==> config.mk <==
export PLATFORM = ihp-sg13g2
export DESIGN_NAME = missile_fire_ctrl
export DESIGN_NICKNAME = d
export VERILOG_FILES = /design/src/rtl/missile_fire_ctrl.sv
export SDC_FILE = /design/constraint.sdc
export NUM_CORES = 1
export LEC_CHECK = 0
export BUFFER_PORTS_ARGS = -buffer_cell sg13g2_buf_1
export CAP_MARGIN = 20
export CORE_AREA = 20 20 83 86
export DETAILED_ROUTE_END_ITERATION = 10
export DIE_AREA = 0 0 103 106
export MAX_ROUTING_LAYER = Metal4
export PLACE_DENSITY = 0.63
export SETUP_SLACK_MARGIN = 0.3
export SYNTH_ARGS = -nofsm -noshare
export SYNTH_HDL_FRONTEND = slang
export SYNTH_SLANG_ARGS = --single-unit
==> constraint.sdc <==
create_clock -name clk -period 1.1 [get_ports clk]
set_clock_uncertainty 0.1 [all_clocks]
set_input_delay 0.11 -clock clk [delete_from_list [all_inputs] [get_ports clk]]
set_output_delay 0.11 -clock clk [all_outputs]
set_load 0.02 [all_outputs]
==> src/rtl/missile_fire_ctrl.sv <==
// Purpose  : shoot-key to one-clock fire pulse, with missile lifetime tracking, frame cooldown and ammo.
// Latency  : keyFire rise to firePulse is 3 clocks (2-flop sync plus the registered pulse).
// Backpress: none; key edges seen outside READY are dropped, never queued.
//
// Ports:
//   clk, resetN          clock, asynchronous active-low reset
//   startOfFrame         one-clock pulse per video frame
//   keyFire              raw shoot key level (asynchronous to clk)
//   missileActive        mover drawEn, high while the missile is in flight
//   missileHit           mover collision pulse
//   firePulse            one-clock fire request to the mover
//   ammoCount            rounds remaining
//   ready                READY state with ammo left
//   state                FSM state for debug (READY=0 FIRED=1 INFLIGHT=2 COOLDOWN=3)
// Build option: define AUTO_RELOAD_EN to refill one round every RELOAD_FRAMES frames.
module missile_fire_ctrl #(
    parameter int MAX_AMMO        = 5,
    parameter int COOLDOWN_FRAMES = 8,
    parameter int ACK_TIMEOUT     = 4,
    parameter int RELOAD_FRAMES   = 60
) (
    input  logic       clk,
    input  logic       resetN,
    input  logic       startOfFrame,
    input  logic       keyFire,
    input  logic       missileActive,
    input  logic       missileHit,
    output logic       firePulse,
    output logic [3:0] ammoCount,
    output logic       ready,
    output logic [1:0] state
);

    typedef enum logic [1:0] {
        ST_READY    = 2'd0,
        ST_FIRED    = 2'd1,
        ST_INFLIGHT = 2'd2,
        ST_COOLDOWN = 2'd3
    } state_t;

    localparam logic [3:0] AMMO_MAX   = 4'(MAX_AMMO);
    localparam logic [3:0] ACK_LAST   = 4'(ACK_TIMEOUT - 1);
    localparam logic [7:0] FRAME_LAST = 8'(COOLDOWN_FRAMES - 1);

    state_t     r_state;
    state_t     w_state_nxt;
    logic       r_key_s1;
    logic       r_key_s2;
    logic       r_key_d;
    logic       w_key_edge;
    logic       r_fire;
    logic       w_fire;
    logic       w_refill;
    logic [3:0] r_ack_cnt;
    logic [7:0] r_frame_cnt;
    logic [3:0] r_ammo;

    // Two-flop synchroniser followed by a rising-edge detector; a held key gives one edge.
    always_ff @(posedge clk or negedge resetN) begin
        if (!resetN) begin
            r_key_s1 <= 1'b0;
            r_key_s2 <= 1'b0;
            r_key_d  <= 1'b0;
        end else begin
            r_key_s1 <= keyFire;
            r_key_s2 <= r_key_s1;
            r_key_d  <= r_key_s2;
        end
    end

    assign w_key_edge = r_key_s2 & ~r_key_d;

    always_ff @(posedge clk or negedge resetN) begin
        if (!resetN) begin
            r_state <= ST_READY;
            r_fire  <= 1'b0;
        end else begin
            r_state <= w_state_nxt;
            r_fire  <= w_fire;
        end
    end

    always_comb begin
        w_state_nxt = r_state;
        w_fire      = 1'b0;
        case (r_state)
            ST_READY: begin
                if (w_key_edge && (r_ammo != 4'd0)) begin
                    w_fire      = 1'b1;
                    w_state_nxt = ST_FIRED;
                end
            end
            ST_FIRED: begin
                // A hit before the ack is both the ack and the end of the flight.
                if (missileHit)
                    w_state_nxt = ST_COOLDOWN;
                else if (missileActive)
                    w_state_nxt = ST_INFLIGHT;
                else if (r_ack_cnt == ACK_LAST)
                    w_state_nxt = ST_COOLDOWN;
            end
            ST_INFLIGHT: begin
                if (!missileActive || missileHit)
                    w_state_nxt = ST_COOLDOWN;
            end
            ST_COOLDOWN: begin
                if (startOfFrame && (r_frame_cnt == FRAME_LAST))
                    w_state_nxt = ST_READY;
            end
            default: w_state_nxt = ST_READY;
        endcase
    end

    // Counters are held at zero outside their state, so they start clean on entry;
    // a frame pulse on the COOLDOWN entry clock therefore is not counted.
    always_ff @(posedge clk or negedge resetN) begin
        if (!resetN) begin
            r_ack_cnt   <= 4'd0;
            r_frame_cnt <= 8'd0;
        end else begin
            if (r_state != ST_FIRED)
                r_ack_cnt <= 4'd0;
            else
                r_ack_cnt <= r_ack_cnt + 4'd1;

            if (r_state != ST_COOLDOWN)
                r_frame_cnt <= 8'd0;
            else if (startOfFrame)
                r_frame_cnt <= r_frame_cnt + 8'd1;
        end
    end

`ifdef AUTO_RELOAD_EN
    localparam logic [7:0] RELOAD_LAST = 8'(RELOAD_FRAMES - 1);
    logic [7:0] r_reload_cnt;

    always_ff @(posedge clk or negedge resetN) begin
        if (!resetN)
            r_reload_cnt <= 8'd0;
        else if (r_ammo == AMMO_MAX)
            r_reload_cnt <= 8'd0;
        else if (startOfFrame) begin
            if (r_reload_cnt == RELOAD_LAST)
                r_reload_cnt <= 8'd0;
            else
                r_reload_cnt <= r_reload_cnt + 8'd1;
        end
    end

    assign w_refill = startOfFrame && (r_reload_cnt == RELOAD_LAST) && (r_ammo < AMMO_MAX);
`else
    logic [7:0] w_unused_reload;
    assign w_unused_reload = 8'(RELOAD_FRAMES);
    assign w_refill        = 1'b0;
`endif

    // Fire only happens with ammo > 0 and refill only below the ceiling, so both saturate;
    // a fire and a refill on the same clock cancel out.
    always_ff @(posedge clk or negedge resetN) begin
        if (!resetN)
            r_ammo <= AMMO_MAX;
        else begin
            case ({w_fire, w_refill})
                2'b10:   r_ammo <= r_ammo - 4'd1;
                2'b01:   r_ammo <= r_ammo + 4'd1;
                default: r_ammo <= r_ammo;
            endcase
        end
    end

    assign firePulse = r_fire;
    assign ammoCount = r_ammo;
    assign state     = r_state;
    assign ready     = (r_state == ST_READY) && (r_ammo != 4'd0);

endmodule

==> run metrics, run 1 <==
Max Slew Vio Count=0; Slew @ Worst Pin=~0.22 ns; CP bufs+invs=0; Finished Layout Cells=roughly 130; Final Hold Fails=0; flop2flop setup slack=~0.16 ns; Worst-path clk slew=~0.070 ns; Synth area leaders=dfrbpq_1 (62%), xor2_1 (5.8%), nor2_1 (5.4%); crit path kind=reg2reg; # placed instances=slightly above 100; RSZ-0062 raised after global routing=yes; CP endpoint=state[0]; status=complete, no violations; synthesized area=between 1500 and 2000 um^2; Gate power share=21.9%; Ant. Diodes=0; routed length on Metal2=1650 um; Post-Route WL=between 2000 and 3000 um; endpoints failing setup=0; gr usage total=5.36%; most common library cell in the layout ignoring fill and taps=buf_1; chip width=103 um; fmax=approximately 1100 MHz; reg-to-reg startpoint=r_frame_cnt[0]; most frequent cells in the layout=buf_1 (18), buf_2 (13), dfrbpq_1 (12); share of power burned in registers=between 60% and 70%; Critical Path End Type=flop; max-fanout violation count=0; Vias=~700; area taken by multi-input logic gates=682 um^2; unique cell type count in the Yosys netlist=18; CP peak stage delay=about 0.21 ns; vias in the first global route=739; Tap Count=0; worst hold path class=in2reg; Switch Pwr=between 400 and 500 uW; Worst Setup SP=r_frame_cnt[0]; Startpoint Class=flop; internal power=between 1500 and 2000 uW; Max IR drop VDD=around 4500 uV; register area=approximately 1100 um^2; max cap viols=0; pwr dens=912 nW/um^2; DRT iter0 DRCs=32; Row Count=16; crit path cell chain=and4_2 -> nand4_1 -> nand3_1 -> nand2_1; CTS tree=built; worst skew pair latency=0.21 ns; Synth top area share=a little over 60%; Metal4 wire len=2 um; hold slack=around 0.054 ns; Max clock buf depth=2; first-pass GRT wire length=4400 um; Rel. slew slack=91.2%; Net Sw Frac=around a fifth; largest net degree at the start of global routing=9; CTS Buf Count=5; First-pass DRT Iterations=2; Worst Path Required=about 1.1 ns; clock tree sinks=22; I/O Buffers=13; Final Cycle Share=between 80% and 90%; nets=approximately 130; Pwr Total=around 2000 uW; Initial Utilization=between 40 and 50%; H-tree levels=2; Overflow after GRT=0; via/cell ratio=roughly 5.5; Layout area overhead=26.8%; half-perimeter wire length after placement=~1700 um; initial antenna violation count=0; reg2reg end=state[0]; Core Box Area=between 3000 and 4000 um^2; crit path max fanout=5; Net Count, Synth=95; syn_area_per_cell=19.5 um^2; antenna-violating nets left=0; Top delay family on crit path=simple AND/OR/NAND/NOR gates; Clk Tree Root Cell=buf_2; clock share of power=roughly an eighth; Cells after Synth=89; Crit-path slowest cell=dfrbpq_2; WL/cell=about 22 um; worst-case reg-to-reg path depth=4; leak pwr=roughly 0.11 uW; Ys Warns=1; crit path DAT=between 0.9 and 1 ns; DRC Markers=0; die area=10900 um^2; crit path time final=around 0.94 ns; Seq/Total Area, Yosys=between 60 and 70%; wire length on Metal3=around 1100 um; I/O pin cnt=14; routability congestion estimate=0.604; fill count=214; setup TNS=0 ns; Synth Register Bits=22; die height=106 um; Synth area leader=dfrbpq_1; share of cells above drive strength 1=a little over a third; number of stages on the worst setup path=4
state kept, by name, summed over array words and instances, names as in the netlist:
name and flops:
state 2, r_key_s1 1, r_key_s2 1, r_key_d 1, ammoCount 4, r_ack_cnt 4, r_frame_cnt 8, firePulse 1
repair_timing:
item                                    CTS  global route
pin swaps                                 8             9
hold endpoints to repair                  1             0
endpoints found under the setup margin   13            24
gates resized for setup                  13            24
setup buffers                             8             9
hold buffers                              1             0
per-layer routing:
layer | global-route usage, % | up-vias | part of all wire (%)
Metal5 | - | - | 0
Metal4 | 0 | 0 | 0.072
Metal3 | 5.86 | 2 | 40
Metal2 | 10.0 | 316 | 60
Metal1 | - | 385 | -
stage by stage:
| step | area [um^2] | worst slack (ns) | util (%) |
|---|---|---|---|
| after global placement | 1850 | 0.136 | 49.0 |
| after floorplan | 1750 | 0.189 | - |
| after CTS | 2020 | 0.148 | 53.7 |
| final | 2200 | 0.156 | 58.4 |
| after detailed placement | 1850 | 0.102 | 49.0 |
| after global routing | 2200 | 0.0941 | 58.4 |
power by group through the flow:
stage                     clock network (uW)  registers [uW]  logic, uW
after floorplan                            0            1330        149
after global placement                     0            1340        218
after detailed placement                   0            1340        220
after CTS                                270            1300        325
after global routing                     302            1310        477
final                                    265            1310        439
worst reg2reg max path, stage by stage, from the launching register on:
cell and delay (ns):
dfrbpq_2 0.21, and4_2 0.21, nand4_1 0.16, nand3_1 0.08
nand2_1 0.06
area by class of cell:
cell class | instances | area share [%]
inverters | 3 | 0.823
flip-flops and latches | 22 | 49.7
repair buffers | 33 | 16.0
clock inverters | 2 | 0.494
multi-input cells | 63 | 30.9
clock buffers | 5 | 2.06
Yosys cell counts (all sizes together):
cell type and n:
nand2 9, nand2b 3, buf 1, a21oi 2, inv 3, and4 1, nor3 2, and2 4
nor4 1, nor2 13, dfrbpq 22, xor2 7, nor2b 4, nand3 4, or4 1, o21ai 3
nand4 3, xnor2 6
logic make-up (layout without fill, tap and decap cells):
family / after synthesis / count (layout) / synth area share (%)
flip-flops: 22 / 22 / 62.0
AND/OR/NAND/NOR: 45 / 45 / 22.2
AO/OA/AOI/OAI: 5 / 5 / 2.61
XOR/XNOR: 13 / 13 / 10.9
buffers and inverters: 4 / 43 / 2.30
how the worst min path moves through the flow:
stage | startpoint | endpoint | slack (ns) | depth (start not counted)
floorplan | keyFire | r_key_s1 | 0.04 | 0
global placement | r_key_s1 | r_key_s2 | 0.09 | 0
detailed placement | r_key_s1 | r_key_s2 | 0.09 | 0
CTS | startOfFrame | r_frame_cnt[0] | 0.02 | 3
global route | missileHit | state[1] | 0.06 | 3
finish | missileHit | state[1] | 0.05 | 3
(Power assumes the default switching activity.)
==> run 2, diff against run 1 <==
Settings changed: SETUP_SLACK_MARGIN 0.3 to default.
==> run metrics, run 2 (synthesis results as in run 1) <==
status=complete, no violations; crit path max fanout=3 (-2); crit path kind=reg2out; most frequent cells in the layout=dfrbpq_1 (21), buf_1 (18), nor2_1 (12); endpoints failing setup=0 (unchanged); Startpoint Class=flop; RSZ-0062 raised after global routing=no; Clk Tree Root Cell=buf_2; Row Count=16 (unchanged); CTS tree=built; I/O Buffers=13 (unchanged); nets=121 (-9.7%); Tap Count=0 (unchanged); most common library cell in the layout ignoring fill and taps=dfrbpq_1; Ant. Diodes=0 (unchanged); Slew @ Worst Pin=0.221 ns (+0.00140 ns); CP peak stage delay=0.21 ns (about the same); leak pwr=0.123 uW (+13%); max cap viols=0 (unchanged); H-tree levels=2 (unchanged); routability congestion estimate=0.583 (-3.6%); hold slack=0.0390 ns (-0.0146 ns); most used cell, CP=nor2b_1; fmax=984 MHz (-7.1%); worst hold path class=in2async; CTS Buf Count=5 (unchanged); Overflow after GRT=0 (unchanged); I/O pin cnt=14 (unchanged); gr usage total=4.76% (-0.60 points); Layout area overhead=11.2%; fill count=218 (+1.9%); Final Hold Fails=0 (unchanged); WL/cell=20.6 um (-4.4%); DRT iter0 DRCs=37 (+16%); Top delay family on crit path=simple AND/OR/NAND/NOR gates; setup bufs post-CTS=0 (-8); antenna-violating nets left=0 (unchanged); first-pass GRT wire length=3940 um (-10%); setup TNS=0 ns (unchanged); share of cells above drive strength 1=6.96% (-28 points); Reg with most FFs=r_frame_cnt; Post-Route WL=2370 um (-14%); First-pass DRT Iterations=4 (+2); Max Slew Vio Count=0 (unchanged); Initial Utilization=46.1% (unchanged); DRC Markers=0 (unchanged); max-fanout violation count=0 (unchanged); # placed instances=107 (+3.9%); initial antenna violation count=0 (unchanged); Max clock buf depth=2 (unchanged); crit path DAT=0.81 ns (-0.12 ns); via/cell ratio=5.60 (+2.0%); die height=106 um (unchanged); Core Box Area=3770 um^2 (unchanged); crit path cell chain=nor2b_1 -> and2_1 -> nor2b_1 -> buf_2; CP bufs+invs=1 (+1); Vias=644 (-8.4%); Final Cycle Share=92.4% (+6.5 points); die area=10900 um^2 (unchanged); clock tree sinks=22 (unchanged); Rel. slew slack=91.2% (about the same); Worst Path Required=0.89 ns (-0.19 ns); chip width=103 um (unchanged); Critical Path End Type=primary output; Finished Layout Cells=115 (-10%); max reg flops=8 (unchanged); worst skew pair latency=0.20 ns (about the same); crit path time final=1.02 ns (+0.0720 ns); largest net degree at the start of global routing=9 (unchanged); Max IR drop VDD=4390 uV (-2.5%); Crit-path slowest cell=dfrbpq_1; pwr dens=929 nW/um^2 (+1.9%); Worst-path clk slew=0.07 ns (about the same); vias in the first global route=696 (-5.8%); half-perimeter wire length after placement=1830 um (+4.9%)
run 2: cell types whose count changed in the layout (fill, tap and decap cells not counted), moves of 2 or more:
cell	change
dfrbpq_2	-9
nor2b_2	-2
dfrbpq_1	+9
nor2_1	+4
buf_8	-5
nand2_2	-5
buf_2	-7
nor2b_1	+2
nor2_2	-4
nand2_1	+5
run 2: routing by layer:
layer	global-route usage, %	vias to the layer above	wire length (um)	part of all wire (%)
Metal5	-	-	0	0
Metal4	0	0	27	1.1
Metal3	6.06	7	1150	48
Metal2	7.72	278	1190	50
Metal1	-	359	-	-
run 2: final timing paths:
path,startpoint,endpoint,slack (ns),cells past startpoint
worst max-delay path,ammoCount[2],ready,0.08,4
worst min-delay path,resetN,r_frame_cnt[0],0.04,1
worst max register to register,r_frame_cnt[0],r_frame_cnt[7],0.09,4
worst min register to register,r_key_s1,r_key_s2,0.10,0
max in group asynchronous,resetN,ammoCount[3],0.57,2
min in group clk,missileActive,state[1],0.05,3
run 2: where the power goes:
part	total [uW]	switching (uW)	internal [uW]
Clock	260	164	96.3
Sequential	1300	66.8	1240
Combinational	232	131	101
Total	1790	362	1430
run 2: layout make-up:
class | count | area (um^2) | share of cell area, %
sequential | 22 | 1080 | 55.9
multi-input combinational | 63 | 624 | 32.3
timing repair buffer | 20 | 156 | 8.08
clock buffer | 5 | 45.4 | 2.35
inverter | 3 | 16.3 | 0.845
clock inverter | 2 | 10.9 | 0.563
run 2: stage by stage:
stage,worst slack (ns),area (um^2),power [uW],utilization [%]
floorplan,0.153,1740,1470,-
global placement,0.130,1850,1550,49.1
detailed placement,0.0925,1850,1560,49.1
CTS,0.0275,1930,1810,51.0
global route,0.0233,1930,1880,51.2
finish,0.0837,1930,1790,51.2
run 2: what timing repair did:
action | CTS | global route
resized for setup | 0 | 3
setup endpoints to repair | 0 | 1
hold buffers | 1 | 0
hold endpoints to repair | 1 | 0
==> run 3, diff against run 2 <==
==> constraint.sdc (replaced) <==
create_clock -name clk -period 1.1 [get_ports clk]
set_clock_uncertainty 0.1 [all_clocks]
set_input_delay 0.055 -clock clk [delete_from_list [all_inputs] [get_ports clk]]
set_output_delay 0.055 -clock clk [all_outputs]
set_load 0.02 [all_outputs]
==> run metrics, run 3 (synthesis results as in run 1) <==
status=complete, no violations; Metal4 wire len=0 um (-100%); most common library cell in the layout ignoring fill and taps=dfrbpq_1; Startpoint Class=flop; Worst-path clk slew=0.07 ns (about the same); Reg with most FFs=r_frame_cnt; share of cells above drive strength 1=5.93% (-1.0 points); CTS tree=built; max-fanout violation count=0 (unchanged); DRC Markers=0 (unchanged); area taken by multi-input logic gates=622 um^2 (-0.29%); largest net degree at the start of global routing=9 (unchanged); Ant. Diodes=0 (unchanged); Worst Path Required=1.07 ns (+0.18 ns); fill count=217 (-0.46%); pwr dens=914 nW/um^2 (-1.5%); First-pass DRT Iterations=4 (unchanged); Slew @ Worst Pin=0.220 ns (-0.00126 ns); crit path kind=reg2reg; H-tree levels=2 (unchanged); chip width=103 um (unchanged); Critical Path End Type=flop; Rel. slew slack=91.2% (about the same); RSZ-0062 raised after global routing=no; Overflow after GRT=0 (unchanged); WL/cell=20.1 um (-2.5%); Core Box Area=3770 um^2 (unchanged); final setup margin=0.0989 ns (+0.0152 ns); max reg flops=8 (unchanged); vias in the first global route=718 (+3.2%); Pwr Total=1810 uW (+0.77%); # placed instances=107 (unchanged); Layout area overhead=13.8%; I/O pin cnt=14 (unchanged); most frequent cells in the layout=dfrbpq_1 (22), buf_1 (18), nor2_1 (13); Tap Count=0 (unchanged); gr usage total=4.62% (-0.15 points); Post-Route WL=2370 um (about the same); Clk Tree Root Cell=buf_2; Row Count=16 (unchanged); I/O Buffers=13 (unchanged); Final Cycle Share=91.0% (-1.4 points); nets=124 (+2.5%); Worst Setup SP=r_frame_cnt[0]; pre-CTS setup slack=0.118 ns (+0.0251 ns); initial antenna violation count=0 (unchanged); leak pwr=0.120 uW (-2.6%); Finished Layout Cells=118 (+2.6%); routability congestion estimate=0.608 (+4.3%); Max clock buf depth=2 (unchanged); worst hold path class=in2async; Final Hold Fails=0 (unchanged); crit path time final=1.00 ns (-0.0152 ns); via/cell ratio=5.77 (+3.1%); die height=106 um (unchanged); Max Slew Vio Count=0 (unchanged); routed length on Metal2=1180 um (-1.5%); setup TNS=0 ns (unchanged); antenna-violating nets left=0 (unchanged); half-perimeter wire length after placement=1820 um (-0.75%); die area=10900 um^2 (unchanged); register area=1080 um^2 (-0.17%); Vias=681 (+5.7%); setup bufs post-CTS=0 (unchanged); crit path max fanout=6 (+3); reg-to-reg startpoint=r_frame_cnt[0]; fmax=999 MHz (+1.5%); top routing layer in use=Metal3; first-pass GRT wire length=4010 um (+1.8%); endpoints failing setup=0 (unchanged); DRT iter0 DRCs=43 (+16%); crit path DAT=0.97 ns (+0.16 ns); CTS Buf Count=5 (unchanged); Max IR drop VDD=7880 uV (+80%); max cap viols=0 (unchanged); wire length on Metal3=1200 um (+4.1%); worst skew pair latency=0.19 ns (about the same); Initial Utilization=46.1% (unchanged); clock tree sinks=22 (unchanged)
-- run 3: changes by cell type in the layout (fill, tap and decap cells not counted) --
cell           change
dfrbpq_2           -1
and4_2             +1
dlygate4sd3_1      +3
nor2_1             +1
nor2_2             -1
dfrbpq_1           +1
and4_1             -1
-- run 3: per-layer routing --
layer	vias up	GRT usage, %
Metal5	-	-
Metal4	0	0
Metal3	0	5.96
Metal2	316	7.36
Metal1	365	-
-- run 3: per-stage QoR --
stage               cell area (um^2)  util [%]  hold WS, ns
finish                          1980      52.4       0.0137
global route                    1980      52.4      0.00569
CTS                             1940      51.5      0.00324
detailed placement              1850      49.1       0.0440
global placement                1850      49.1       0.0424
floorplan                       1740         -      -0.0128
-- run 3: power breakdown --
part / internal [uW] / switching, uW
Sequential: 1230 / 67.6
Clock: 96.7 / 168
Combinational: 107 / 136
Total: 1440 / 372
-- run 3: area by class of cell --
cell class                      instances  area share [%]
Clock inverter                          2           0.550
Timing Repair Buffer                   23            10.4
Clock buffer                            5            2.29
Sequential cell                        22            54.5
Inverter                                3           0.826
Multi-Input combinational cell         63            31.5
-- run 3: worst max-delay path, stage by stage (launching register included) --
cell      delay [ns]
dfrbpq_1        0.23
and4_2          0.23
nand4_1         0.15
xnor2_1         0.12
nor2_1          0.05
-- run 3: final timing paths --
check	cells past startpoint	slack [ns]	end
worst max-delay path	4	0.1	r_frame_cnt[7]
worst min-delay path	1	0.01	r_frame_cnt[0]
worst max register to register	4	0.1	r_frame_cnt[7]
worst min register to register	0	0.11	r_key_s2
max in group asynchronous	2	0.62	firePulse
min in group clk	4	0.04	r_frame_cnt[1]
-- run 3: repair_timing --
action	in CTS	in global routing
hold buffers	2	2
resized for setup	0	1
endpoints found under the setup margin	0	1
hold endpoints to repair	2	1
